This run uses the ASAP7 PDK with modified .lib files. The gates' delay, capacitance and power values were changed, so the results differ from those of the original ASAP7. The other PDK files (.lef, .gds, wire RC) are unchanged.

### config.mk
export PLATFORM = asap7
export DESIGN_NAME = pong_object_engine
export DESIGN_NICKNAME = d
export VERILOG_FILES = /design/src/rtl/pong_object_engine.sv
export SDC_FILE = /design/constraint.sdc
export NUM_CORES = 1
export LEC_CHECK = 0
export BUFFER_PORTS_ARGS = -buffer_cell BUFx2_ASAP7_75t_R
export CORE_UTILIZATION = 63
export CORNER = TC
export CTS_CLUSTER_DIAMETER = 50
export DETAILED_ROUTE_END_ITERATION = 8
export PLACE_DENSITY = 0.9
export SLEW_MARGIN = 20
export SYNTH_ARGS = -nofsm -noshare
export SYNTH_HDL_FRONTEND = slang
export SYNTH_SLANG_ARGS = --single-unit
export TC_NLDM_LIB_FILES = /design/modified/asap7sc7p5t_AO_RVT_TT_nldm_211120.lib /design/modified/asap7sc7p5t_INVBUF_RVT_TT_nldm_220122.lib /design/modified/asap7sc7p5t_OA_RVT_TT_nldm_211120.lib /design/modified/asap7sc7p5t_SIMPLE_RVT_TT_nldm_211120.lib /design/modified/asap7sc7p5t_SEQ_RVT_TT_nldm_220123.lib
### constraint.sdc
# times in ps, capacitances in fF
create_clock -name clk -period 1230 [get_ports clk]
set_clock_uncertainty 20 [all_clocks]
set_input_delay 0 -clock clk [delete_from_list [all_inputs] [get_ports clk]]
set_output_delay 0 -clock clk [all_outputs]
set_load 1 [all_outputs]
### src/rtl/pong_object_engine.sv
// Per-frame game-object engine for VGA pong: paddles, ball, bounces, score and
// serve/play/over sequencing, plus registered per-pixel object hit flags.
module pong_object_engine #(
  parameter int unsigned WIDTH        = 640,
  parameter int unsigned HEIGHT       = 480,
  parameter int unsigned PAD_HW       = 25,
  parameter int unsigned PAD_HH       = 33,
  parameter int unsigned BALL_R       = 4,
  parameter int unsigned PAD_SPEED    = 1,
  parameter int unsigned BALL_VX      = 2,
  parameter int unsigned BALL_VY      = 1,
  parameter int unsigned P1_XMIN      = 26,
  parameter int unsigned P1_XMAX      = 270,
  parameter int unsigned P2_XMIN      = 370,
  parameter int unsigned P2_XMAX      = 614,
  parameter int unsigned SERVE_FRAMES = 60,
  parameter int unsigned WIN_SCORE    = 7
) (
  input  logic       clk,
  input  logic       reset,
  input  logic       frameTick,
  input  logic [3:0] p1_btn,
  input  logic [3:0] p2_btn,
  input  logic [9:0] x,
  input  logic [8:0] y,
  output logic       p1_hit,
  output logic       p2_hit,
  output logic       ball_hit,
  output logic [9:0] p1_x,
  output logic [9:0] p2_x,
  output logic [9:0] ball_x,
  output logic [8:0] p1_y,
  output logic [8:0] p2_y,
  output logic [8:0] ball_y,
  output logic [3:0] p1_score,
  output logic [3:0] p2_score,
  output logic [1:0] state,
  output logic [1:0] winner,
  output logic       p2_cross
);

  localparam int unsigned PW = 12;
  localparam int unsigned CW = $clog2(SERVE_FRAMES + 1);

  localparam logic [9:0] P1_X0   = 10'd80;
  localparam logic [9:0] P2_X0   = 10'(WIDTH - 80);
  localparam logic [8:0] PAD_Y0  = 9'(HEIGHT / 2);
  localparam logic [9:0] BALL_X0 = 10'(WIDTH / 2);
  localparam logic [8:0] BALL_Y0 = 9'(HEIGHT / 2);

  localparam logic [PW-1:0] SPD   = PW'(PAD_SPEED);
  localparam logic [PW-1:0] P1_LO = PW'(P1_XMIN);
  localparam logic [PW-1:0] P1_HI = PW'(P1_XMAX);
  localparam logic [PW-1:0] P2_LO = PW'(P2_XMIN);
  localparam logic [PW-1:0] P2_HI = PW'(P2_XMAX);
  localparam logic [PW-1:0] Y_LO  = PW'(PAD_HH + 1);
  localparam logic [PW-1:0] Y_HI  = PW'(HEIGHT - PAD_HH - 2);

  localparam logic signed [PW-1:0] S_ZERO = '0;
  localparam logic signed [PW-1:0] S_HW   = PW'(PAD_HW);
  localparam logic signed [PW-1:0] S_HH   = PW'(PAD_HH);
  localparam logic signed [PW-1:0] S_R    = PW'(BALL_R);
  localparam logic signed [PW-1:0] S_VX   = PW'(BALL_VX);
  localparam logic signed [PW-1:0] S_VY   = PW'(BALL_VY);
  localparam logic signed [PW-1:0] S_WMAX = PW'(WIDTH - 1);
  localparam logic signed [PW-1:0] S_HMAX = PW'(HEIGHT - 1);

  typedef enum logic [1:0] {SERVE = 2'd0, PLAY = 2'd1, OVER = 2'd2} gameState_e;

  gameState_e curState, nxtState;
  logic          frameTickQ, tick;
  logic          ballVxNeg, ballVyNeg, serveNeg;
  logic          vxNegNxt, vyNegNxt, serveNegNxt;
  logic [CW-1:0] serveCnt, serveCntNxt;
  logic [9:0]    p1XNxt, p2XNxt, ballXNxt;
  logic [8:0]    p1YNxt, p2YNxt, ballYNxt;
  logic [3:0]    p1ScoreNxt, p2ScoreNxt;
  logic [1:0]    winnerNxt;
  logic signed [PW-1:0] nx, ny;
  logic          scoreP1, scoreP2;

  function automatic logic signed [PW-1:0] sx(input logic [PW-1:0] v);
    return $signed(v);
  endfunction

  // One step toward the pressed direction, saturating at the bound.
  function automatic logic [PW-1:0] movePaddle(input logic [PW-1:0] cur, input logic dec,
                                               input logic inc, input logic [PW-1:0] lo,
                                               input logic [PW-1:0] hi);
    logic [PW-1:0] res;
    res = cur;
    if (dec && !inc)      res = (cur < lo + SPD) ? lo : cur - SPD;
    else if (inc && !dec) res = (cur + SPD > hi) ? hi : cur + SPD;
    return res;
  endfunction

  function automatic logic boxOverlap(input logic signed [PW-1:0] bx, by, px, py);
    return (bx + S_R >= px - S_HW) && (bx - S_R <= px + S_HW) &&
           (by + S_R >= py - S_HH) && (by - S_R <= py + S_HH);
  endfunction

  function automatic logic covers(input logic signed [PW-1:0] qx, qy, cx, cy, hw, hh);
    return (qx > cx - hw) && (qx < cx + hw) && (qy > cy - hh) && (qy < cy + hh);
  endfunction

  assign state = curState;

  // Next-state and per-frame object update
  always_comb begin
    nxtState    = curState;
    p1XNxt      = p1_x;
    p1YNxt      = p1_y;
    p2XNxt      = p2_x;
    p2YNxt      = p2_y;
    ballXNxt    = ball_x;
    ballYNxt    = ball_y;
    vxNegNxt    = ballVxNeg;
    vyNegNxt    = ballVyNeg;
    serveNegNxt = serveNeg;
    serveCntNxt = serveCnt;
    p1ScoreNxt  = p1_score;
    p2ScoreNxt  = p2_score;
    winnerNxt   = winner;
    nx          = S_ZERO;
    ny          = S_ZERO;
    scoreP1     = 1'b0;
    scoreP2     = 1'b0;

    if (tick && curState != OVER) begin
      p1XNxt = 10'(movePaddle(PW'(p1_x), p1_btn[1], p1_btn[0], P1_LO, P1_HI));
      p1YNxt = 9'(movePaddle(PW'(p1_y), p1_btn[3], p1_btn[2], Y_LO, Y_HI));
      p2XNxt = 10'(movePaddle(PW'(p2_x), p2_btn[1], p2_btn[0], P2_LO, P2_HI));
      p2YNxt = 9'(movePaddle(PW'(p2_y), p2_btn[3], p2_btn[2], Y_LO, Y_HI));
    end

    if (tick) begin
      unique case (curState)
        SERVE: begin
          ballXNxt = BALL_X0;
          ballYNxt = BALL_Y0;
          if (serveCnt == '0) begin
            nxtState = PLAY;
            vxNegNxt = serveNeg;
            vyNegNxt = 1'b0;
          end else begin
            serveCntNxt = serveCnt - CW'(1);
          end
        end
        PLAY: begin
          nx = sx(PW'(ball_x)) + (ballVxNeg ? -S_VX : S_VX);
          ny = sx(PW'(ball_y)) + (ballVyNeg ? -S_VY : S_VY);
          if (ny - S_R < S_ZERO) begin
            ny       = S_R;
            vyNegNxt = 1'b0;
          end else if (ny + S_R > S_HMAX) begin
            ny       = S_HMAX - S_R;
            vyNegNxt = 1'b1;
          end
          // Paddle tests use the pre-tick paddle positions
          if (ballVxNeg && boxOverlap(nx, ny, sx(PW'(p1_x)), sx(PW'(p1_y)))) begin
            nx       = sx(PW'(p1_x)) + S_HW + S_R + PW'(1);
            vxNegNxt = 1'b0;
          end
          if (!ballVxNeg && boxOverlap(nx, ny, sx(PW'(p2_x)), sx(PW'(p2_y)))) begin
            nx       = sx(PW'(p2_x)) - S_HW - S_R - PW'(1);
            vxNegNxt = 1'b1;
          end
          if (nx - S_R <= S_ZERO)        scoreP2 = 1'b1;
          else if (nx + S_R >= S_WMAX)   scoreP1 = 1'b1;

          if (scoreP1 || scoreP2) begin
            ballXNxt    = BALL_X0;
            ballYNxt    = BALL_Y0;
            serveCntNxt = CW'(SERVE_FRAMES);
            nxtState    = SERVE;
            if (scoreP1) begin
              p1ScoreNxt  = p1_score + 4'd1;
              serveNegNxt = 1'b1;
              if (p1ScoreNxt == 4'(WIN_SCORE)) begin
                nxtState  = OVER;
                winnerNxt = 2'd1;
              end
            end else begin
              p2ScoreNxt  = p2_score + 4'd1;
              serveNegNxt = 1'b0;
              if (p2ScoreNxt == 4'(WIN_SCORE)) begin
                nxtState  = OVER;
                winnerNxt = 2'd2;
              end
            end
          end else begin
            ballXNxt = 10'(nx);
            ballYNxt = 9'(ny);
          end
        end
        default: ;
      endcase
    end
  end

  // State registers, frame-edge detect and per-pixel hit flags
  always_ff @(posedge clk) begin
    if (reset) begin
      curState   <= SERVE;
      frameTickQ <= 1'b0;
      tick       <= 1'b0;
      p1_x       <= P1_X0;
      p1_y       <= PAD_Y0;
      p2_x       <= P2_X0;
      p2_y       <= PAD_Y0;
      ball_x     <= BALL_X0;
      ball_y     <= BALL_Y0;
      ballVxNeg  <= 1'b0;
      ballVyNeg  <= 1'b0;
      serveNeg   <= 1'b0;
      serveCnt   <= CW'(SERVE_FRAMES);
      p1_score   <= '0;
      p2_score   <= '0;
      winner     <= '0;
      p2_cross   <= (P2_X0 >= 10'(P2_XMIN));
      p1_hit     <= 1'b0;
      p2_hit     <= 1'b0;
      ball_hit   <= 1'b0;
    end else begin
      curState   <= nxtState;
      frameTickQ <= frameTick;
      tick       <= frameTick & ~frameTickQ;
      p1_x       <= p1XNxt;
      p1_y       <= p1YNxt;
      p2_x       <= p2XNxt;
      p2_y       <= p2YNxt;
      ball_x     <= ballXNxt;
      ball_y     <= ballYNxt;
      ballVxNeg  <= vxNegNxt;
      ballVyNeg  <= vyNegNxt;
      serveNeg   <= serveNegNxt;
      serveCnt   <= serveCntNxt;
      p1_score   <= p1ScoreNxt;
      p2_score   <= p2ScoreNxt;
      winner     <= winnerNxt;
      p2_cross   <= (p2XNxt >= 10'(P2_XMIN));
      p1_hit     <= covers(sx(PW'(x)), sx(PW'(y)), sx(PW'(p1_x)), sx(PW'(p1_y)), S_HW, S_HH);
      p2_hit     <= covers(sx(PW'(x)), sx(PW'(y)), sx(PW'(p2_x)), sx(PW'(p2_y)), S_HW, S_HH);
      ball_hit   <= covers(sx(PW'(x)), sx(PW'(y)), sx(PW'(ball_x)), sx(PW'(ball_y)), S_R, S_R);
    end
  end

endmodule
### asap7_excerpts/config.mk
# Excerpt of asap7/config.mk
# A value set with ?= is a default, which the design's own settings replace.
export DONT_USE_CELLS          = *x1p*_ASAP7* *xp*_ASAP7*
export DONT_USE_CELLS          += SDF* ICG*
export IO_PLACER_H             ?= M4
export IO_PLACER_V             ?= M5
export MIN_ROUTING_LAYER       ?= M2
export MIN_CLK_ROUTING_LAYER   ?= M4
export MAX_ROUTING_LAYER       ?= M7
### asap7_excerpts/tech.lef
# Excerpt of asap7/lef/asap7_tech_1x_201209.lef
LAYER M2
  TYPE ROUTING ;
  DIRECTION HORIZONTAL ;
  WIDTH 0.018 ;
  PITCH 0.045 0.036 ;
END M2
LAYER M3
  TYPE ROUTING ;
  DIRECTION VERTICAL ;
  PITCH 0.036 ;
  WIDTH 0.018 ;
END M3
LAYER M4
  TYPE ROUTING ;
  DIRECTION HORIZONTAL ;
  PITCH 0.048 ;
  WIDTH 0.024 ;
END M4
LAYER M5
  TYPE ROUTING ;
  DIRECTION VERTICAL ;
  PITCH 0.048 ;
  WIDTH 0.024 ;
END M5
LAYER M6
  TYPE ROUTING ;
  DIRECTION HORIZONTAL ;
  PITCH 0.064 ;
  WIDTH 0.032 ;
END M6
LAYER M7
  TYPE ROUTING ;
  DIRECTION VERTICAL ;
  PITCH 0.064 ;
  WIDTH 0.032 ;
  TYPE ROUTING ;
  DIRECTION VERTICAL ;
END M7
# Excerpt of asap7/lef/asap7sc7p5t_28_R_1x_220121a.lef
SITE asap7sc7p5t
  CLASS CORE ;
  SIZE 0.054 BY 0.270 ;
END asap7sc7p5t
### asap7_excerpts/setRC.tcl
# Excerpt of asap7/setRC.tcl
# kohm/um and fF/um, for estimates until the routed wires are extracted.
set_layer_rc -layer M2 -resistance 4.62311E-02 -capacitance 1.84542E-01
set_layer_rc -layer M3 -resistance 3.63251E-02 -capacitance 1.53955E-01
set_layer_rc -layer M4 -resistance 2.03083E-02 -capacitance 1.89434E-01
set_layer_rc -layer M5 -resistance 1.93005E-02 -capacitance 1.71593E-01
set_layer_rc -layer M6 -resistance 1.18619E-02 -capacitance 1.76146E-01
set_layer_rc -layer M7 -resistance 1.25311E-02 -capacitance 1.47030E-01
set_wire_rc -signal -resistance 3.23151E-02 -capacitance 1.73323E-01
set_wire_rc -clock -resistance 5.13971E-02 -capacitance 1.44549E-01
### asap7_excerpts/modified/cells.lib
/* Modified .lib (not the original ASAP7 values) */
/* Excerpt of the modified library that the flow read. Cells: for some kinds of gate, the type with
   the most instances after synthesis of run 1. It also covers part of the worst setup path after
   synthesis of run 1. Some of that path's arcs have their delay table, with only the index points
   near the path's slews and loads. Where several tables fit an arc's edges, the slowest sets its
   delay; tables that set no delay on this path are left out. The other tables are samples, cut to
   their first index points. Units and nominal conditions, the same in each file, are given once.
   Everything else is left out. */
/* /design/modified/asap7sc7p5t_AO_RVT_TT_nldm_211120.lib (modified) */
library (asap7sc7p5t_AO_RVT_TT_nldm_211120) {
  delay_model : table_lookup;
  capacitive_load_unit (1,ff);
  leakage_power_unit : "1pW";
  time_unit : "1ps";
  voltage_unit : "1V";
  nom_voltage : 0.7;
  lu_table_template (delay_template_7x7_x1) {
    variable_1 : input_net_transition;
    variable_2 : total_output_net_capacitance;
  }
  power_lut_template (power_template_7x7_x1) {
    variable_1 : input_transition_time;
    variable_2 : total_output_net_capacitance;
  }
  cell (AO21x1_ASAP7_75t_R) {
    area : 0.08748;
    leakage_power () {
      value : 104.346;
    }
    pin (Y) {
      direction : output;
      function : "(A1 * A2) + (B)";
      timing () {
        related_pin : "B";
        timing_sense : positive_unate;
        timing_type : combinational;
        when : "(!A1 * A2)";
        cell_fall (delay_template_7x7_x1) {
          index_1 ("5, 10, 20, 40");
          index_2 ("0.72, 1.44, 2.88, 5.76");
          values ( \
            "16.4399, 18.8503, 23.011, 30.6519", \
            "17.4261, 19.8368, 23.995, 31.6404", \
            "19.4477, 21.8424, 26.0074, 33.6585", \
            "22.8639, 25.3393, 29.5721, 37.2618" \
          );
        }
      }
      internal_power () {
        related_pin : "B";
        when : "(!A1 * !A2)";
        rise_power (power_template_7x7_x1) {
          index_1 ("5, 10");
          index_2 ("0.72, 1.44");
          values ( \
            "0.127351, 0.132459", \
            "0.122109, 0.126929" \
          );
        }
      }
    }
    pin (A1) {
      direction : input;
      capacitance : 0.45594;
    }
    pin (A2) {
      direction : input;
      capacitance : 0.467416;
    }
    pin (B) {
      direction : input;
      capacitance : 0.468004;
    }
  }
}
/* /design/modified/asap7sc7p5t_INVBUF_RVT_TT_nldm_220122.lib (modified) */
library (asap7sc7p5t_INVBUF_RVT_TT_nldm_211120) {
  lu_table_template (delay_template_7x7_x1) {
    variable_1 : input_net_transition;
    variable_2 : total_output_net_capacitance;
  }
  cell (BUFx2_ASAP7_75t_R) {
    area : 0.0729;
    leakage_power () {
      value : 64.1202;
    }
    pin (Y) {
      direction : output;
      function : "A";
    }
    pin (A) {
      direction : input;
      capacitance : 0.550307;
    }
  }
  cell (BUFx3_ASAP7_75t_R) {
    area : 0.08748;
    pin (Y) {
      direction : output;
      function : "A";
      timing () {
        related_pin : "A";
        timing_sense : positive_unate;
        timing_type : combinational;
        cell_fall (delay_template_7x7_x1) {
          index_1 ("5, 10, 20, 40");
          index_2 ("2.88, 5.76");
          values ( \
            "15.848, 19.0053", \
            "17.2758, 20.4318", \
            "20.3586, 23.4972", \
            "25.6684, 28.911" \
          );
        }
      }
    }
    pin (A) {
      direction : input;
      capacitance : 0.648478;
    }
  }
  cell (INVx1_ASAP7_75t_R) {
    area : 0.04374;
    leakage_power () {
      value : 24.5562;
    }
    pin (Y) {
      direction : output;
      function : "!A";
      timing () {
        related_pin : "A";
        timing_sense : negative_unate;
        timing_type : combinational;
        cell_fall (delay_template_7x7_x1) {
          index_1 ("20, 40");
          index_2 ("2.88, 5.76");
          values ( \
            "14.3533, 21.6037", \
            "19.1749, 27.3382" \
          );
        }
      }
    }
    pin (A) {
      direction : input;
      capacitance : 0.669522;
    }
  }
}
/* /design/modified/asap7sc7p5t_OA_RVT_TT_nldm_211120.lib (modified) */
library (asap7sc7p5t_OA_RVT_TT_nldm_211120) {
  lu_table_template (delay_template_7x7_x1) {
    variable_1 : input_net_transition;
    variable_2 : total_output_net_capacitance;
  }
  cell (OA21x2_ASAP7_75t_R) {
    area : 0.10206;
    leakage_power () {
      value : 170.709;
    }
    pin (Y) {
      direction : output;
      function : "(A1 * B) + (A2 * B)";
    }
    pin (A1) {
      direction : input;
      capacitance : 0.477028;
    }
    pin (A2) {
      direction : input;
      capacitance : 0.503006;
    }
    pin (B) {
      direction : input;
      capacitance : 0.492482;
    }
  }
  cell (OAI21x1_ASAP7_75t_R) {
    area : 0.11664;
    pin (Y) {
      direction : output;
      function : "(!A1 * !A2) + (!B)";
      timing () {
        related_pin : "B";
        timing_sense : negative_unate;
        timing_type : combinational;
        when : "(!A1 * A2)";
        cell_rise (delay_template_7x7_x1) {
          index_1 ("20, 40");
          index_2 ("0.72, 1.44, 2.88");
          values ( \
            "11.167, 13.6269, 17.636", \
            "14.8548, 18.3593, 23.8811" \
          );
        }
      }
    }
    pin (A1) {
      direction : input;
      capacitance : 0.956664;
    }
    pin (A2) {
      direction : input;
      capacitance : 0.819147;
    }
    pin (B) {
      direction : input;
      capacitance : 1.07559;
    }
  }
}
/* /design/modified/asap7sc7p5t_SIMPLE_RVT_TT_nldm_211120.lib (modified) */
library (asap7sc7p5t_SIMPLE_RVT_TT_nldm_211120) {
  lu_table_template (delay_template_7x7_x1) {
    variable_1 : input_net_transition;
    variable_2 : total_output_net_capacitance;
  }
  power_lut_template (power_template_7x7_x1) {
    variable_1 : input_transition_time;
    variable_2 : total_output_net_capacitance;
  }
  cell (AND3x1_ASAP7_75t_R) {
    area : 0.08748;
    leakage_power () {
      value : 91.6916;
    }
    pin (Y) {
      direction : output;
      function : "(A * B * C)";
    }
    pin (A) {
      direction : input;
      capacitance : 0.483599;
    }
    pin (B) {
      direction : input;
      capacitance : 0.453472;
    }
    pin (C) {
      direction : input;
      capacitance : 0.452878;
    }
  }
  cell (AND5x1_ASAP7_75t_R) {
    area : 0.11664;
    pin (Y) {
      direction : output;
      function : "(A * B * C * D * E)";
      timing () {
        related_pin : "E";
        timing_sense : positive_unate;
        timing_type : combinational;
        cell_rise (delay_template_7x7_x1) {
          index_1 ("20, 40");
          index_2 ("5.76, 11.52, 23.04");
          values ( \
            "76.4822, 104.959, 160.212", \
            "79.5709, 108.071, 163.333" \
          );
        }
      }
    }
    pin (A) {
      direction : input;
      capacitance : 0.422672;
    }
    pin (B) {
      direction : input;
      capacitance : 0.383483;
    }
    pin (C) {
      direction : input;
      capacitance : 0.382722;
    }
    pin (D) {
      direction : input;
      capacitance : 0.383902;
    }
    pin (E) {
      direction : input;
      capacitance : 0.41412;
    }
  }
  cell (FAx1_ASAP7_75t_R) {
    area : 0.20412;
    pin (CON) {
      direction : output;
      function : "(!A * !B) + (!A * !CI) + (!B * !CI)";
      timing () {
        related_pin : "B";
        timing_sense : negative_unate;
        timing_type : combinational;
        when : "(!A * CI)";
        cell_rise (delay_template_7x7_x1) {
          index_1 ("10, 20");
          index_2 ("1.44, 2.88, 5.76, 11.52");
          values ( \
            "23.1275, 32.6066, 51.2629, 88.3278", \
            "25.7783, 35.263, 54.0136, 91.2336" \
          );
        }
      }
    }
    pin (SN) {
      direction : output;
      function : "(A * B * !CI) + (A * !B * CI) + (!A * B * CI) + (!A * !B * !CI)";
    }
    pin (A) {
      direction : input;
      capacitance : 1.53465;
    }
    pin (B) {
      direction : input;
      capacitance : 1.67724;
    }
    pin (CI) {
      direction : input;
      capacitance : 1.25535;
    }
  }
  cell (MAJx2_ASAP7_75t_R) {
    area : 0.13122;
    leakage_power () {
      value : 167.145;
    }
    pin (Y) {
      direction : output;
      function : "(A * B) + (A * C) + (B * C)";
    }
    pin (A) {
      direction : input;
      capacitance : 0.501999;
    }
    pin (B) {
      direction : input;
      capacitance : 0.947276;
    }
    pin (C) {
      direction : input;
      capacitance : 0.805568;
    }
  }
  cell (NAND2x1_ASAP7_75t_R) {
    area : 0.08748;
    leakage_power () {
      value : 94.8849;
    }
    pin (Y) {
      direction : output;
      function : "(!A) + (!B)";
      timing () {
        related_pin : "A";
        timing_sense : negative_unate;
        timing_type : combinational;
        cell_rise (delay_template_7x7_x1) {
          index_1 ("5, 10");
          index_2 ("0.72, 1.44, 2.88");
          values ( \
            "8.50922, 10.9399, 15.6807", \
            "9.91585, 12.4263, 17.1513" \
          );
        }
      }
    }
    pin (A) {
      direction : input;
      capacitance : 0.802048;
    }
    pin (B) {
      direction : input;
      capacitance : 0.802168;
    }
  }
  cell (NOR2x1_ASAP7_75t_R) {
    area : 0.08748;
    leakage_power () {
      value : 55.8027;
    }
    pin (Y) {
      direction : output;
      function : "(!A * !B)";
      timing () {
        related_pin : "A";
        timing_sense : negative_unate;
        timing_type : combinational;
        cell_rise (delay_template_7x7_x1) {
          index_1 ("5, 10, 20");
          index_2 ("0.72, 1.44, 2.88");
          values ( \
            "10.3507, 13.4797, 19.6439", \
            "12.0276, 15.1813, 21.3775", \
            "14.69, 18.1993, 24.4288" \
          );
        }
      }
    }
    pin (A) {
      direction : input;
      capacitance : 0.941278;
    }
    pin (B) {
      direction : input;
      capacitance : 0.956149;
    }
  }
  cell (OR3x1_ASAP7_75t_R) {
    area : 0.08748;
    leakage_power () {
      value : 77.0535;
    }
    pin (Y) {
      direction : output;
      function : "(A) + (B) + (C)";
    }
    pin (A) {
      direction : input;
      capacitance : 0.425886;
    }
    pin (B) {
      direction : input;
      capacitance : 0.398205;
    }
    pin (C) {
      direction : input;
      capacitance : 0.398411;
    }
  }
  cell (OR4x1_ASAP7_75t_R) {
    area : 0.10206;
    pin (Y) {
      direction : output;
      function : "(A) + (B) + (C) + (D)";
      timing () {
        related_pin : "D";
        timing_sense : positive_unate;
        timing_type : combinational;
        cell_fall (delay_template_7x7_x1) {
          index_1 ("10, 20, 40");
          index_2 ("0.72, 1.44, 2.88");
          values ( \
            "45.9752, 50.9262, 58.9757", \
            "48.2498, 53.2263, 61.2749", \
            "52.4127, 57.3746, 65.3825" \
          );
        }
      }
    }
    pin (A) {
      direction : input;
      capacitance : 0.429246;
    }
    pin (B) {
      direction : input;
      capacitance : 0.397336;
    }
    pin (C) {
      direction : input;
      capacitance : 0.394399;
    }
    pin (D) {
      direction : input;
      capacitance : 0.408407;
    }
  }
  cell (XNOR2x2_ASAP7_75t_R) {
    area : 0.16038;
    leakage_power () {
      value : 182.133;
    }
    pin (Y) {
      direction : output;
      function : "(A * B) + (!A * !B)";
      timing () {
        related_pin : "B";
        timing_sense : negative_unate;
        timing_type : combinational;
        when : "!A";
        cell_fall (delay_template_7x7_x1) {
          index_1 ("20, 40, 80");
          index_2 ("1.44, 2.88, 5.76");
          values ( \
            "47.4154, 51.9349, 59.2989", \
            "52.2806, 56.7942, 64.1523", \
            "59.261, 63.742, 71.0774" \
          );
        }
      }
      internal_power () {
        related_pin : "B";
        when : "!A";
        rise_power (power_template_7x7_x1) {
          index_1 ("5, 10");
          index_2 ("1.44, 2.88");
          values ( \
            "0.514176, 0.522405", \
            "0.510019, 0.517907" \
          );
        }
      }
    }
    pin (A) {
      direction : input;
      capacitance : 0.972655;
    }
    pin (B) {
      direction : input;
      capacitance : 0.940348;
    }
  }
}
/* /design/modified/asap7sc7p5t_SEQ_RVT_TT_nldm_220123.lib (modified) */
library (asap7sc7p5t_SEQ_RVT_TT_nldm_220123) {
  lu_table_template (delay_template_7x7) {
    variable_1 : input_net_transition;
    variable_2 : total_output_net_capacitance;
  }
  power_lut_template (passive_power_template_7x1) {
    variable_1 : input_transition_time;
  }
  cell (DFFHQNx1_ASAP7_75t_R) {
    area : 0.2916;
    leakage_power () {
      value : 121.761;
    }
    pin (QN) {
      direction : output;
      function : "IQN";
      timing () {
        related_pin : "CLK";
        timing_sense : non_unate;
        timing_type : rising_edge;
        cell_rise (delay_template_7x7) {
          index_1 ("5, 10, 20");
          index_2 ("0.72, 1.44, 2.88");
          values ( \
            "65.171, 71.9443, 82.9759", \
            "67.5697, 74.3507, 85.3846", \
            "72.0987, 78.8817, 89.9144" \
          );
        }
      }
    }
    pin (CLK) {
      direction : input;
      capacitance : 0.370294;
      internal_power () {
        when : "(!D * !QN)";
        fall_power (passive_power_template_7x1) {
          index_1 ("5, 10, 20");
          values ( \
            "0.591052, 0.587517, 0.581441" \
          );
        }
      }
    }
    pin (D) {
      direction : input;
      capacitance : 0.435881;
    }
    ff (IQN,IQNN) {
      clocked_on : "CLK";
      next_state : "!D";
    }
  }
}
The following results are with the modified .lib, not the original.
# == Word level (Yosys, flattened, before mapping) ==
# Cells that the tools add are included.
# op_classes
addsub,39
magnitude_cmp,33
eq_ne,10
mux,61
n_bitwise,3
n_reduce_logical,55
# ops
operator,n
$mux 12,12
$mux 10,10
$mux 9,9
$add 12x4->12 const B,6
$sub 12x4->12 const B,5
$le 12x12->1,4
$gt 11x11->1,3
$lt 10x11->1,3
$gt 10x10->1,3
$lt 9x10->1,3
$logic_and 1x1->1,26
$ge 12x10->1,2
$ge 12x11->1,2
$reduce_and 4->1,6
$add 10x1->11 const B,2
$add 10x5->11 const B,2
$sub 10x5->11 const B,2
$add 9x1->10 const B,2
$add 9x6->10 const B,2
$gt 10x9->1 const B,2
$pmux 10 s2,1
$sub 10x1->10 const B,2
$sub 9x6->10 const B,2
$lt 9x6->1 const B,2
other kinds (42),88
# totals
ff_bits,84
input_bits,30
elab_cells,221

# == Longest topological paths before layout ==
# Gate-level depths: netlist of run 1.
# logic_depth
ltp_word,34
depth_mapped,34
ltp_nobuf,26

# == Worst setup path before layout of run 1 ==
# Ideal clock, no wire load.
# synth_path
kind,register to register
start,register ball_x[2]
end,register p2_score[2]
arrival_time_ps,1108.2
required_ps,1181.2
setup_slack_ps,73.0
path_stages_with_launch,30
synth_period_minus_slack_ps,1157.0
path_cell_list,DFFHQNx1 BUFx2 INVx1 FAx1 XNOR2x2 XNOR2x2 AND2x2 AND5x1 AND3x1 XNOR2x2 OA22x2 AO222x2 AO221x1 AOI21x1 OA31x2 AND4x1 OA222x2 BUFx3 AND3x4 XNOR2x2 AO33x2 AO221x1 OA211x2 BUFx3 OA211x2 AO21x1 AO33x2 OR4x1 OR5x1 OAI21x1
# synth_between
elab_chain_len,27
word_cells_on_any_way,37
classes_between,7 x add/sub; 6 x order compare; 13 x mux; 1 x bitwise; 10 x reduce/logical
# synth_lines
element,line,rtl
"start, declared",31,"output logic [9:0] ball_x,"
"start signal, assigned",232,ball_x <= ballXNxt;
$add 11x12->12 *,150,nx = sx(PW'(ball_x)) + (ballVxNeg ? -S_VX : S_VX);
$add 12x4->12 / $sub 12x4->12 (equally long branches),98,return (bx + S_R >= px - S_HW) && (bx - S_R <= px + S_HW) &&
$ge 12x11->1 / $le 12x12->1 (equally long branches),98,
$logic_and 1x1->1 (2 in series),98,
$logic_and 1x1->1,99,(by + S_R >= py - S_HH) && (by - S_R <= py + S_HH);
$logic_and 1x1->1,160,"if (ballVxNeg && boxOverlap(nx, ny, sx(PW'(p1_x)), sx(PW'(p1_y)))) begin"
$mux 12 *,160,
$mux 12 *,137,unique case (curState)
[10 not listed],n/a,
$add 12x4->12,169,else if (nx + S_R >= S_WMAX) scoreP1 = 1'b1;
$ge 12x11->1,169,
$mux 1,169,
$mux 1,168,if (nx - S_R <= S_ZERO) scoreP2 = 1'b1;
$mux 1,137,
$mux 1,136,if (tick) begin
$logic_or 1x1->1 / $not 1->1 (equally long branches),n/a,
$reduce_and 4->1 (no source line) *,n/a,
"end signal, assigned",239,p2_score <= p2ScoreNxt;
"end, declared",36,"output logic [3:0] p2_score,"
# Every way passes the cells marked *; elsewhere a longest branch is shown, timed or not. The select of a mux whose other input is x is not followed.
# A chain may end at the register's enable or synchronous reset.

# == Worst setup path in the final report of run 1 ==
# layout_path
start,register ball_y[1]
end,register serveCnt[4]
# layout_between
elab_chain_len,33
word_cells_on_any_way,46
classes_between,9 x add/sub; 10 x order compare; 1 x eq/ne; 17 x mux; 9 x reduce/logical
# layout_lines
element,line,rtl
"start, declared",34,"output logic [8:0] ball_y,"
"start signal, assigned",233,ball_y <= ballYNxt;
$add 10x12->12 *,151,ny = sx(PW'(ball_y)) + (ballVyNeg ? -S_VY : S_VY);
$add 12x4->12,155,end else if (ny + S_R > S_HMAX) begin
$gt 12x10->1,155,
$mux 12,155,
$mux 12 *,152,if (ny - S_R < S_ZERO) begin
$mux 12 *,137,
$mux 12 *,136,
$add 12x4->12,99,
[17 not listed],n/a,
$ge 12x11->1,169,
$mux 1,169,
$mux 1,168,
$mux 1,137,
$mux 1,136,
$logic_or 1x1->1 *,171,if (scoreP1 || scoreP2) begin
$ne 2x2->1 (no source line) *,n/a,
$reduce_and 4->1 (no source line) *,n/a,
"end signal, assigned",216,serveCnt <= CW'(SERVE_FRAMES);
"end signal, assigned",237,serveCnt <= serveCntNxt;
"end, declared",74,"logic [CW-1:0] serveCnt, serveCntNxt;"
# Marked as above.

# == The excerpt's cells in the synthesized netlist of run 1 ==
# synth_cell_usage
lib_cell,n,total_area_um2
AO21x1,173,15.134
INVx1,157,6.867
BUFx2,134,9.769
XNOR2x2,116,18.604
OA21x2,105,10.716
AND3x1,102,8.923
NAND2x1,102,8.923
OR3x1,97,8.486
DFFHQNx1,84,24.494
NOR2x1,73,6.386
MAJx2,62,8.136
OR4x1,45,4.593
OAI21x1,44,5.132
AND5x1,20,2.333
BUFx3,13,1.137
FAx1,3,0.612
other types (37),577,71.107
all cells,1907,211.352

# == Worst setup path after synthesis of run 1, arc by arc ==
# Ideal clock, no wire load.
# synth_path_start
kind,register to register
launch_clk_at_ps,0.0
# synth_path_arcs
lib_cell,arc,edge_in_out,input_slew_ps,fanout,output_load_fF,arc_delay_ps,t_out_ps
DFFHQNx1,CLK -> QN,rise -> rise,0.0,4,2.37,76.7,76.7
BUFx2,A -> Y,rise -> rise,45.6,10,5.89,32.3,108.9
INVx1,A -> Y,rise -> fall,25.3,3,3.10,16.2,125.1
FAx1,B -> CON,fall -> rise,19.9,7,3.84,41.5,166.6
XNOR2x2,B -> Y,rise -> fall,71.2,2,1.67,58.4,225.0
XNOR2x2,B -> Y,fall -> rise,16.6,5,2.75,43.0,268.1
AND2x2,B -> Y,rise -> rise,22.5,4,2.87,34.2,302.3
AND5x1,E -> Y,rise -> rise,21.8,3,2.18,59.1,361.4
AND3x1,C -> Y,rise -> rise,35.6,4,2.54,44.9,406.3
XNOR2x2,B -> Y,rise -> fall,34.6,2,0.89,49.3,455.5
OA22x2,B2 -> Y,fall -> fall,12.9,1,0.45,28.8,484.3
AO222x2,B1 -> Y,fall -> fall,9.7,1,0.36,31.0,515.3
[6 not listed],n/a,n/a,n/a,n/a,n/a,n/a,n/a
AND3x4,B -> Y,rise -> rise,15.3,4,3.76,37.7,739.8
XNOR2x2,B -> Y,rise -> fall,20.7,1,0.40,44.3,784.2
AO33x2,A1 -> Y,fall -> fall,11.2,2,0.81,30.6,814.7
AO221x1,C -> Y,fall -> fall,10.6,1,0.33,22.7,837.5
OA211x2,B -> Y,fall -> fall,7.6,1,0.65,37.5,875.0
BUFx3,A -> Y,fall -> fall,14.3,9,3.94,19.8,894.7
OA211x2,C -> Y,fall -> fall,11.4,2,1.40,43.3,938.1
AO21x1,B -> Y,fall -> fall,17.1,4,2.31,23.8,961.8
AO33x2,A1 -> Y,fall -> fall,15.8,2,0.81,31.5,993.3
OR4x1,D -> Y,fall -> fall,10.6,1,0.36,43.7,1036.9
OR5x1,E -> Y,fall -> fall,14.7,1,1.08,60.6,1097.5
OAI21x1,B -> Y,fall -> rise,23.1,1,0.44,10.7,1108.2
# synth_path_end
arrival_time_ps,1108.2
required_ps,1181.2
setup_slack_ps,73.0

The following results are with the modified .lib, not the original.
==> results.cfg, run 1 <==
[status]
outcome = finished clean

[timing]
worst_pin_slew_ps = 235
fin_crit_ps = 1211
setup_slack_ps = 18.7
setup_viol = 0
rsz0062_at_grt = false
max-slew-margin-rel_pct = 26.6
fmax_ghz = 0.826
final_max_slew_viol_count = 0
period_share_pct = 98.5
setup_tns_ps = 0
hold_viol_final = 0

[synthesis]
ys_warn_count = 1
ys_types = 53
synth_comb_area_leader = compound AO/OA/AOI/OAI gates
syn_inst = 1907
synthArstFlopShare_pct = 0
syn_nets = 1940
synth_compound_area_share_pct = 34.7
syn-cell-area_um2 = 211
synth.avg_cell_area_um2 = 0.111
synthSimpleGateAreaFrac_pct = 30.2
synth_seq_cells = 84
synth_flop_cell = DFFHQNx1
synth_seq_area_share_pct = 11.6
synth-adder-area-share_pct = 4.14
synth-xor-area-share_pct = 10.7

[place]
hpwl_um = 4050
place_ws_ps = -20.6
globalplace.congestion = 0.651
portBuffers = 102
dp.cells = 2020

[critical_path]
path_buf_inv = 1
cpMostUsedCell = OA211x2
slowest_stage = DFFHQNx1
crit_path_start_kind = flop
r2r-end = serveCnt[4]
rr_startpoint = ball_y[1]
crit_type = flop to flop
path_max_fanout = 23
critPathArrivalTime_ps = 1235
reg2reg_depth = 25
cp_slowest_stage_delay_ps = 91
r2r_slack_ps = 19
worst-path-stages = 25
path_delay_family = compound AO/OA/AOI/OAI gates
crit_path_end_kind = flop
cp_data_required_time_ps = 1254
worstSetupStartpoint = ball_y[1]

[layout]
multi_input_area_um2 = 168
drive_gt1_share_pct = 41.8
area_growth_pct = 4.13
fillCellCount = 1682
seqCellArea_um2 = 24.5
final_common_cell = AO21x1
num-nets-final = 1991
fin_cells = 2097
final_cell_mix = 173 x AO21x1, 158 x INVx1, 154 x BUFx2, 116 x XNOR2x2, 105 x OA21x2
fin_util_pct = 66.7
antenna_cells = 0

[global_routing]
track_usage_pct = 15.3
grt_max_degree = 57
grt_pass1_wl_um = 8320
grt_pass1_vias = 16800
grt_overflow = 0

[routing]
drt_pass1_iterations = 4
vias_per_cell = 9.15
m4WireLength_um = 825
ant_nets = 0
num_vias = 19200
wl_m3_um = 2750
totalWireLength_um = 5350
drtIter0Drc = 752
drc = 0
wl_m2_um = 1640
detail_route.wl_per_cell_um = 2.55

[die]
num_rows = 67
die_w_um = 20.3
io_pins = 103
initial_core_util_pct = 64.0
die_area_um2 = 413
coreArea_um2 = 330
dieHeight_um = 20.3

[clock_tree]
clkTransAtPathRegs_ps = 23
cts_tree = done
cts-root-buf = BUFx4
clock_latency_ps = 59
numCtsBuffers = 9
cts_buffer_depth = 2
clkSinkCount = 84
h-tree-depth = 3

[pwr]
seqPwrFrac_pct = 35.9
p_total_w = 0.000252
vdd_drop_max_mv = 0.624
p_comb_share_pct = 43.3
cellPowerDensity_nw_per_um2 = 1140
switchingPower_w = 0.0000787
power.leakage_nw = 183
netSwitchingFraction_pct = 31.2
power.share.clock_pct = 20.8
p_int_w = 0.000173

[hold_path]
worstHoldPathCells = 6
hp-class = input port to flop
min_to = p1_y[8]
min-delay-start = p1_btn[3]

[flow_run]
maxCapViolCount = 0
[flip-flops by register name, indices dropped and copies added, names as in the netlist, 2 cells and up]
| register | cells |
|---|---|
| p1_y | 9 |
| ball_y | 9 |
| p1_score | 4 |
| serveCnt | 6 |
| state | 2 |
| p2_score | 4 |
| p2_x | 10 |
| p2_y | 9 |
| winner | 2 |
| ball_x | 10 |
| p1_x | 10 |
[metal layers]
| metal | global-route usage [%] | up-vias | share of wire (%) |
|---|---|---|---|
| M4 | 4.05 | 177 | 15 |
| M7 | 0 | - | 0 |
| M5 | 2.56 | 6 | 2.5 |
| M1 | - | 7049 | - |
| M2 | 33.7 | 10200 | 31 |
| M3 | 33.1 | 1778 | 51 |
| M6 | 0 | 0 | 0.075 |
[logic make-up after synthesis]
| family | Yosys count |
|---|---|
| simple gates | 688 |
| compound gates | 621 |
| buf+inv | 309 |
| fa+ha+maj | 65 |
| xor+xnor | 140 |
| flops | 84 |
[synthesized netlist by cell type, types with 15 or more instances]
cell | n | share of area [%]
OA22x2 | 18 | 1.2
BUFx2 | 134 | 4.6
XNOR2x2 | 116 | 8.8
MAJx2 | 62 | 3.8
OR2x2 | 72 | 3.0
AO221x1 | 44 | 3.0
AO22x1 | 19 | 1.2
OR4x1 | 45 | 2.2
OAI21x1 | 44 | 2.4
AND2x2 | 96 | 4.0
DFFHQNx1 | 84 | 12
OR3x1 | 97 | 4.0
AND5x1 | 20 | 1.1
OA211x2 | 67 | 3.7
AOI21x1 | 48 | 2.6
AND3x1 | 102 | 4.2
AOI211x1 | 15 | 1.2
OA21x2 | 105 | 5.1
AO21x1 | 173 | 7.2
AO32x1 | 25 | 1.4
NOR2x1 | 73 | 3.0
INVx1 | 157 | 3.2
AND4x1 | 47 | 2.3
NAND2x1 | 102 | 4.2
XOR2x2 | 18 | 1.4
[timing repair]
action / in CTS / in global routing
endpoints found under the hold margin: 54 / 0
gates resized for setup: 0 / 1
pin swaps: 1 / 3
setup buffers: 2 / 8
hold buffers: 51 / 0
endpoints found under the setup margin: 17 / 34
[power by group through the flow]
stage	Clock (W)	Combinational (W)	Sequential (W)
after global routing	0.0000553	0.000112	0.0000905
final	0.0000524	0.000109	0.0000904
after detailed placement	0	0.000103	0.0000937
after floorplan	0	0.0000946	0.0000912
after global placement	0	0.000102	0.0000936
after CTS	0.0000525	0.000106	0.0000903
[worst max path at each step]
stage,endpoint,slack (ps)
final,serveCnt[4],19
after floorplan,p2_score[2],73
after global placement,serveCnt[4],5
after global routing,serveCnt[4],1
after CTS,serveCnt[4],6
after detailed placement,serveCnt[4],-21
[layout make-up]
class                           instances  share of cell area [%]
Multi-Input combinational cell       1514                    76.5
Sequential cell                        84                    11.1
Timing Repair Buffer                  191                    6.63
Inverter                              158                    3.15
Tap cell                              134                    1.78
Clock buffer                           11                   0.596
Clock inverter                          5                   0.179
[worst register-to-register path: stages, from the launching register on]
cell	delay [ps]
DFFHQNx1	91
BUFx3	33
OR4x1	46
AND2x2	31
OR2x6	35
XOR2x2	41
OR4x1	46
OR4x1	72
OA211x2	70
XOR2x2	49
AND3x2	42
AND3x1	35
OA31x2	36
AND4x1	48
OA222x2	59
AND3x4	47
XNOR2x2	46
AO33x2	31
AO221x1	24
OA211x2	50
OA211x2	54
AOI21x1	12
AND5x2	55
AO211x2	46
OA21x2	46
OA211x2	32
[through the flow]
| step | area, um^2 | hold WS (ps) |
|---|---|---|
| 2_1_floorplan | 211 | -18.9 |
| 3_3_place_gp | 214 | -2.95 |
| 3_5_place_dp | 214 | -2.42 |
| 4_1_cts | 219 | 1.61 |
| 5_1_grt | 220 | 2.18 |
| 6_report | 220 | 3.14 |
Note: power is estimated with default switching activity, not from simulation.
==> inputs of run 2 (changes only) <==
Settings changed: ABC_AREA from default to 1.
The following results are with the modified .lib, not the original.
==> results.cfg, run 2 <==
[timing]
fmax_ghz = 0.892
max-slew-margin-rel_pct = 36.6
period_share_pct = 91.1
hold_viol_final = 0
worst_pin_slew_ps = 203
rsz0062_at_grt = false
setup_tns_ps = 0
final_max_slew_viol_count = 0
setup_slack_ps = 109
fin_crit_ps = 1121
setup_viol = 0
whs_ps = 1.01

[clock_tree]
clkTransAtPathRegs_ps = 24
cts_buffer_depth = 2
numCtsBuffers = 9
cts_setup_buffers = 0
clock_latency_ps = 59
cts-resized-gates = 0
h-tree-depth = 3
cts-root-buf = BUFx4
clkSinkCount = 84
cts_tree = done

[synthesis]
synth.avg_cell_area_um2 = 0.103
synth_flop_cell = DFFHQNx1
syn_inst = 2159
synthTopCellsByArea = NAND2x1 15%, DFFHQNx1 11%, AOI21x1 10%
synth_seq_area_share_pct = 11.0
syn-cell-area_um2 = 222
yosysMostFrequentCell = INVx1
syn_nets = 2192
ys_types = 47
synth.largest_area_cell = NAND2x1
ys_top_cells_by_count = 442 x INVx1, 381 x NAND2x1, 193 x AOI21x1
synth_seq_cells = 84
ys_warn_count = 1
synthArstFlopShare_pct = 0
yosys.area.top_type_share_pct = 15.0

[routing]
detail_route.wl_per_cell_um = 2.29
wl_m2_um = 1780
wl_m3_um = 2860
ant_nets = 0
drc = 0
m4WireLength_um = 768
num_vias = 18900
drt_pass1_iterations = 6
totalWireLength_um = 5550
drtIter0Drc = 413
vias_per_cell = 7.82

[layout]
seqCellArea_um2 = 24.5
fin_util_pct = 67.4
fillCellCount = 1665
antenna_cells = 0
multi_input_area_um2 = 172
final_cell_mix = 442 x INVx1, 381 x NAND2x1, 193 x AOI21x1, 167 x NOR2x1, 161 x BUFx2
num-nets-final = 2312
reg.largest.list = ball_x: 10 flops, p1_x: 10 flops, p2_x: 10 flops
area_growth_pct = 5.70
drive_gt1_share_pct = 23.6
final_common_cell = INVx1

[flow_run]
maxCapViolCount = 0

[critical_path]
reg2reg_depth = 40
r2r-end = serveCnt[5]
r2r_slack_ps = 109
critPathArrivalTime_ps = 1142
cp_data_required_time_ps = 1251
crit_path_start_kind = flop
cp_slowest_stage_delay_ps = 130
slowest_stage = DFFHQNx1
crit_path_end_kind = flop
path_max_fanout = 31
cpMostUsedCell = NAND2x2
rr_startpoint = ball_y[2]
crit_type = flop to flop
worstSetupStartpoint = ball_y[2]

[pwr]
cellPowerDensity_nw_per_um2 = 1180
p_comb_share_pct = 49.6
p_int_w = 0.000172
seqPwrFrac_pct = 32.7
power.leakage_nw = 178
switchingPower_w = 0.000106
netSwitchingFraction_pct = 38.1
vdd_drop_max_mv = 0.606
power.share.clock_pct = 17.7

[global_routing]
grt_overflow = 0
grt_pass1_wl_um = 8580
track_usage_pct = 15.3
grt_max_degree = 41
grt_pass1_vias = 17200

[hold_path]
worstHoldPathCells = 7
hp-class = input port to flop
min-delay-start = y[8]
min_to = p1_hit

[place]
portBuffers = 102
hpwl_um = 4520
place_ws_ps = 128
globalplace.congestion = 0.666

[status]
outcome = finished clean

[die]
initial_core_util_pct = 63.7
die_w_um = 20.8
num_rows = 69
die_area_um2 = 432
io_pins = 103
coreArea_um2 = 349
dieHeight_um = 20.8
## run 2: worst max-delay path by stage
stage                        endpoint  slack (ps)  cells after the start
after global routing      serveCnt[5]          72                     40
final                     serveCnt[5]         109                     40
after CTS                 serveCnt[4]         129                     40
after floorplan           serveCnt[2]         337                     46
after detailed placement  serveCnt[5]         128                     40
after global placement    serveCnt[2]         158                     40
## run 2: per-layer routing
layer / up-vias / share of wire [%] / GRT usage [%]
M4: 147 / 14 / 3.96
M7: - / 0 / 0
M1: 7213 / - / -
M5: 4 / 2.5 / 2.92
M2: 10000 / 32 / 33.4
M6: 0 / 0.072 / 0
M3: 1551 / 52 / 33.4
## run 2: stage by stage
step,std cells,power (W),instance area (um^2)
2_1_floorplan,2159,0.000209,222
3_3_place_gp,2347,0.000225,229
3_5_place_dp,2347,0.000227,229
4_1_cts,2422,0.000277,235
5_1_grt,2422,0.000286,235
6_report,2422,0.000278,235
## run 2: area by class of cell
type,instances,area share (%)
inverters,467,8.90
flip-flops and latches,84,10.4
clock inverters,6,0.223
multi-input cells,1551,73.1
well taps,138,1.71
clock buffers,10,0.440
repair buffers,166,5.18
## run 2: repair_timing
| action | 4_1_cts | 5_1_grt |
|---|---|---|
| hold endpoints to repair | 43 | 0 |
| hold buffers | 59 | 0 |
| setup endpoints to repair | 0 | 0 |
## run 2: cells by family (layout without fill, tap and decap cells)
logic type	count (synthesis)	count (layout)	synth area share [%]
and+or+nand+nor	862	862	38.8
adders and majority gates	12	12	0.806
AOI/OAI and AO/OA	575	575	30.3
xor gates and xnor gates	102	102	7.36
DFF	84	84	11.0
buffers and inverters	524	649	11.7
## run 2: critical path, delay by kind of cell (launching register included)
kind	cells	cell delay, ps
AO/OA/AOI/OAI	7	253
flip-flops	1	130
AND/OR/NAND/NOR	25	556
buffers and inverters	8	117
## run 2: power by group through the flow
stage | Sequential (W) | Combinational (W) | Clock [W]
3_3_place_gp | 0.0000943 | 0.000131 | 0
5_1_grt | 0.0000911 | 0.000143 | 0.0000516
4_1_cts | 0.0000909 | 0.000136 | 0.0000495
2_1_floorplan | 0.0000926 | 0.000116 | 0
3_5_place_dp | 0.0000944 | 0.000132 | 0
6_report | 0.0000910 | 0.000138 | 0.0000492
==> inputs of run 3 (changes only) <==
Settings changed: CORE_UTILIZATION 63 to 64, CTS_BUF_LIST from default to BUFx8_ASAP7_75t_R, PLACE_DENSITY 0.9 to 0.91, REMOVE_ABC_BUFFERS from default to 1.
The following results are with the modified .lib, not the original.
==> results.cfg, run 3 (synthesis results as in run 2) <==
[status]
outcome = finished clean

[timing]
worst_pin_slew_ps = 200
setup_tns_ps = 0
period_share_pct = 93.4
hold_viol_final = 0
max-slew-margin-rel_pct = 37.6
setup_viol = 0
fmax_ghz = 0.870
final_max_slew_viol_count = 0
rsz0062_at_grt = false
fin_crit_ps = 1149
setup_slack_ps = 80.9

[pwr]
netSwitchingFraction_pct = 35.9
power.leakage_nw = 177
p_comb_share_pct = 47.7
cellPowerDensity_nw_per_um2 = 1220
seqPwrFrac_pct = 32.1
power.share.clock_pct = 20.1
vdd_drop_max_mv = 0.692
p_int_w = 0.000183
switchingPower_w = 0.000103

[clock_tree]
clock_latency_ps = 49
cts_buffer_depth = 2
h-tree-depth = 3
clkSinkCount = 84
cts_setup_buffers = 0
postCtsHoldBufs = 43
cts_tree = done
numCtsBuffers = 9
cts-resized-gates = 0
cts-root-buf = BUFx8
clkTransAtPathRegs_ps = 14

[place]
portBuffers = 102
placed_area_um2 = 229
hpwl_um = 4390
place_ws_ps = 96.1
globalplace.congestion = 0.645

[global_routing]
track_usage_pct = 14.9
grt_max_degree = 50
grt_pass1_wl_um = 8330
grt_overflow = 0
grt_pass1_vias = 17200

[critical_path]
slowest_stage = DFFHQNx1
cp-endpoint = serveCnt[2]
crit_type = flop to flop
cp_slowest_stage_delay_ps = 126
r2r_slack_ps = 81
crit_path_start_kind = flop
r2r-end = serveCnt[2]
critPathArrivalTime_ps = 1160
worstSetupStartpoint = ballVxNeg
reg2reg_depth = 43
crit_path_end_kind = flop
rr_startpoint = ballVxNeg
path_max_fanout = 31
cp_data_required_time_ps = 1241

[layout]
reg.largest.list = ball_x: 10 flops, p1_x: 10 flops, p2_x: 10 flops
seqCellArea_um2 = 24.5
multi_input_area_um2 = 172
final_common_cell = INVx1
fillCellCount = 1621
final_area_um2 = 234
drive_gt1_share_pct = 22.9
antenna_cells = 0
final_cell_mix = 444 x INVx1, 381 x NAND2x1, 193 x AOI21x1, 167 x NOR2x1, 145 x BUFx2
area_growth_pct = 5.29
num-nets-final = 2294

[hold_path]
hp-class = input port to flop
worstHoldPathCells = 6

[die]
die_w_um = 20.6
io_pins = 103
num_rows = 68
dieHeight_um = 20.6
coreArea_um2 = 341
die_area_um2 = 426
initial_core_util_pct = 65.2

[routing]
totalWireLength_um = 5340
wl_m2_um = 1660
ant_nets = 0
detail_route.wl_per_cell_um = 2.22
vias_per_cell = 7.80
drtIter0Drc = 370
wl_m3_um = 2800
m4WireLength_um = 718
drt_pass1_iterations = 6
drc = 0
num_vias = 18700

[flow_run]
maxCapViolCount = 0
run 3: cell count changes in the layout (fill, tap and decap cells not counted), sizes merged:
cell | previous run | this run
BUF | 176 | 157
INV | 473 | 474
run 3: per-stage QoR:
step / std cells / utilization (%) / total power [W] / hold slack [ps]
3_5_place_dp: 2343 / 67.2 / 0.000226 / -6.49
4_1_cts: 2402 / 68.7 / 0.000285 / 0.213
2_1_floorplan: 2102 / - / 0.000205 / -30.6
5_1_grt: 2402 / 68.7 / 0.000293 / 0.00138
3_3_place_gp: 2343 / 67.2 / 0.000224 / -6.55
6_report: 2402 / 68.7 / 0.000286 / 2.31
run 3: power by group through the flow:
stage	clock [W]	sequential [W]	combinational, W
2_1_floorplan	0	0.0000936	0.000111
3_3_place_gp	0	0.0000942	0.000130
3_5_place_dp	0	0.0000943	0.000131
4_1_cts	0.0000580	0.0000920	0.000135
5_1_grt	0.0000602	0.0000921	0.000141
6_report	0.0000575	0.0000919	0.000136
run 3: cell type report:
class	instances	share of cell area [%]
Clock buffer	9	0.672
Timing Repair Buffer	148	4.63
Multi-Input combinational cell	1551	73.4
Sequential cell	84	10.5
Tap cell	136	1.69
Inverter	467	8.93
Clock inverter	7	0.199
run 3: layer usage:
layer  up-vias  part of all wire (%)  global-route usage, %
M7           -                     0                      0
M6           0                     0                      0
M5           0                   3.1                   3.44
M4         156                    13                   3.43
M3        1452                    52                   33.0
M2        9937                    31                   31.6
M1        7179                     -                      -
run 3: worst min-delay path by stage:
stage                     slack [ps]          to      start
after floorplan                  -31   ball_x[0]      reset
after global placement            -7  frameTickQ  frameTick
after detailed placement          -6  frameTickQ  frameTick
after CTS                        0.2     p1_y[6]  p1_btn[3]
after global routing           0.001        tick  frameTick
final                              2        tick  frameTick
run 3: critical path, delay by kind of cell, from the launching register on:
kind	cells	cell delay (ps)
AOI/OAI and AO/OA	10	259
buffers and inverters	10	225
adders and majority gates	1	100
and+or+nand+nor	22	374
DFF	1	126
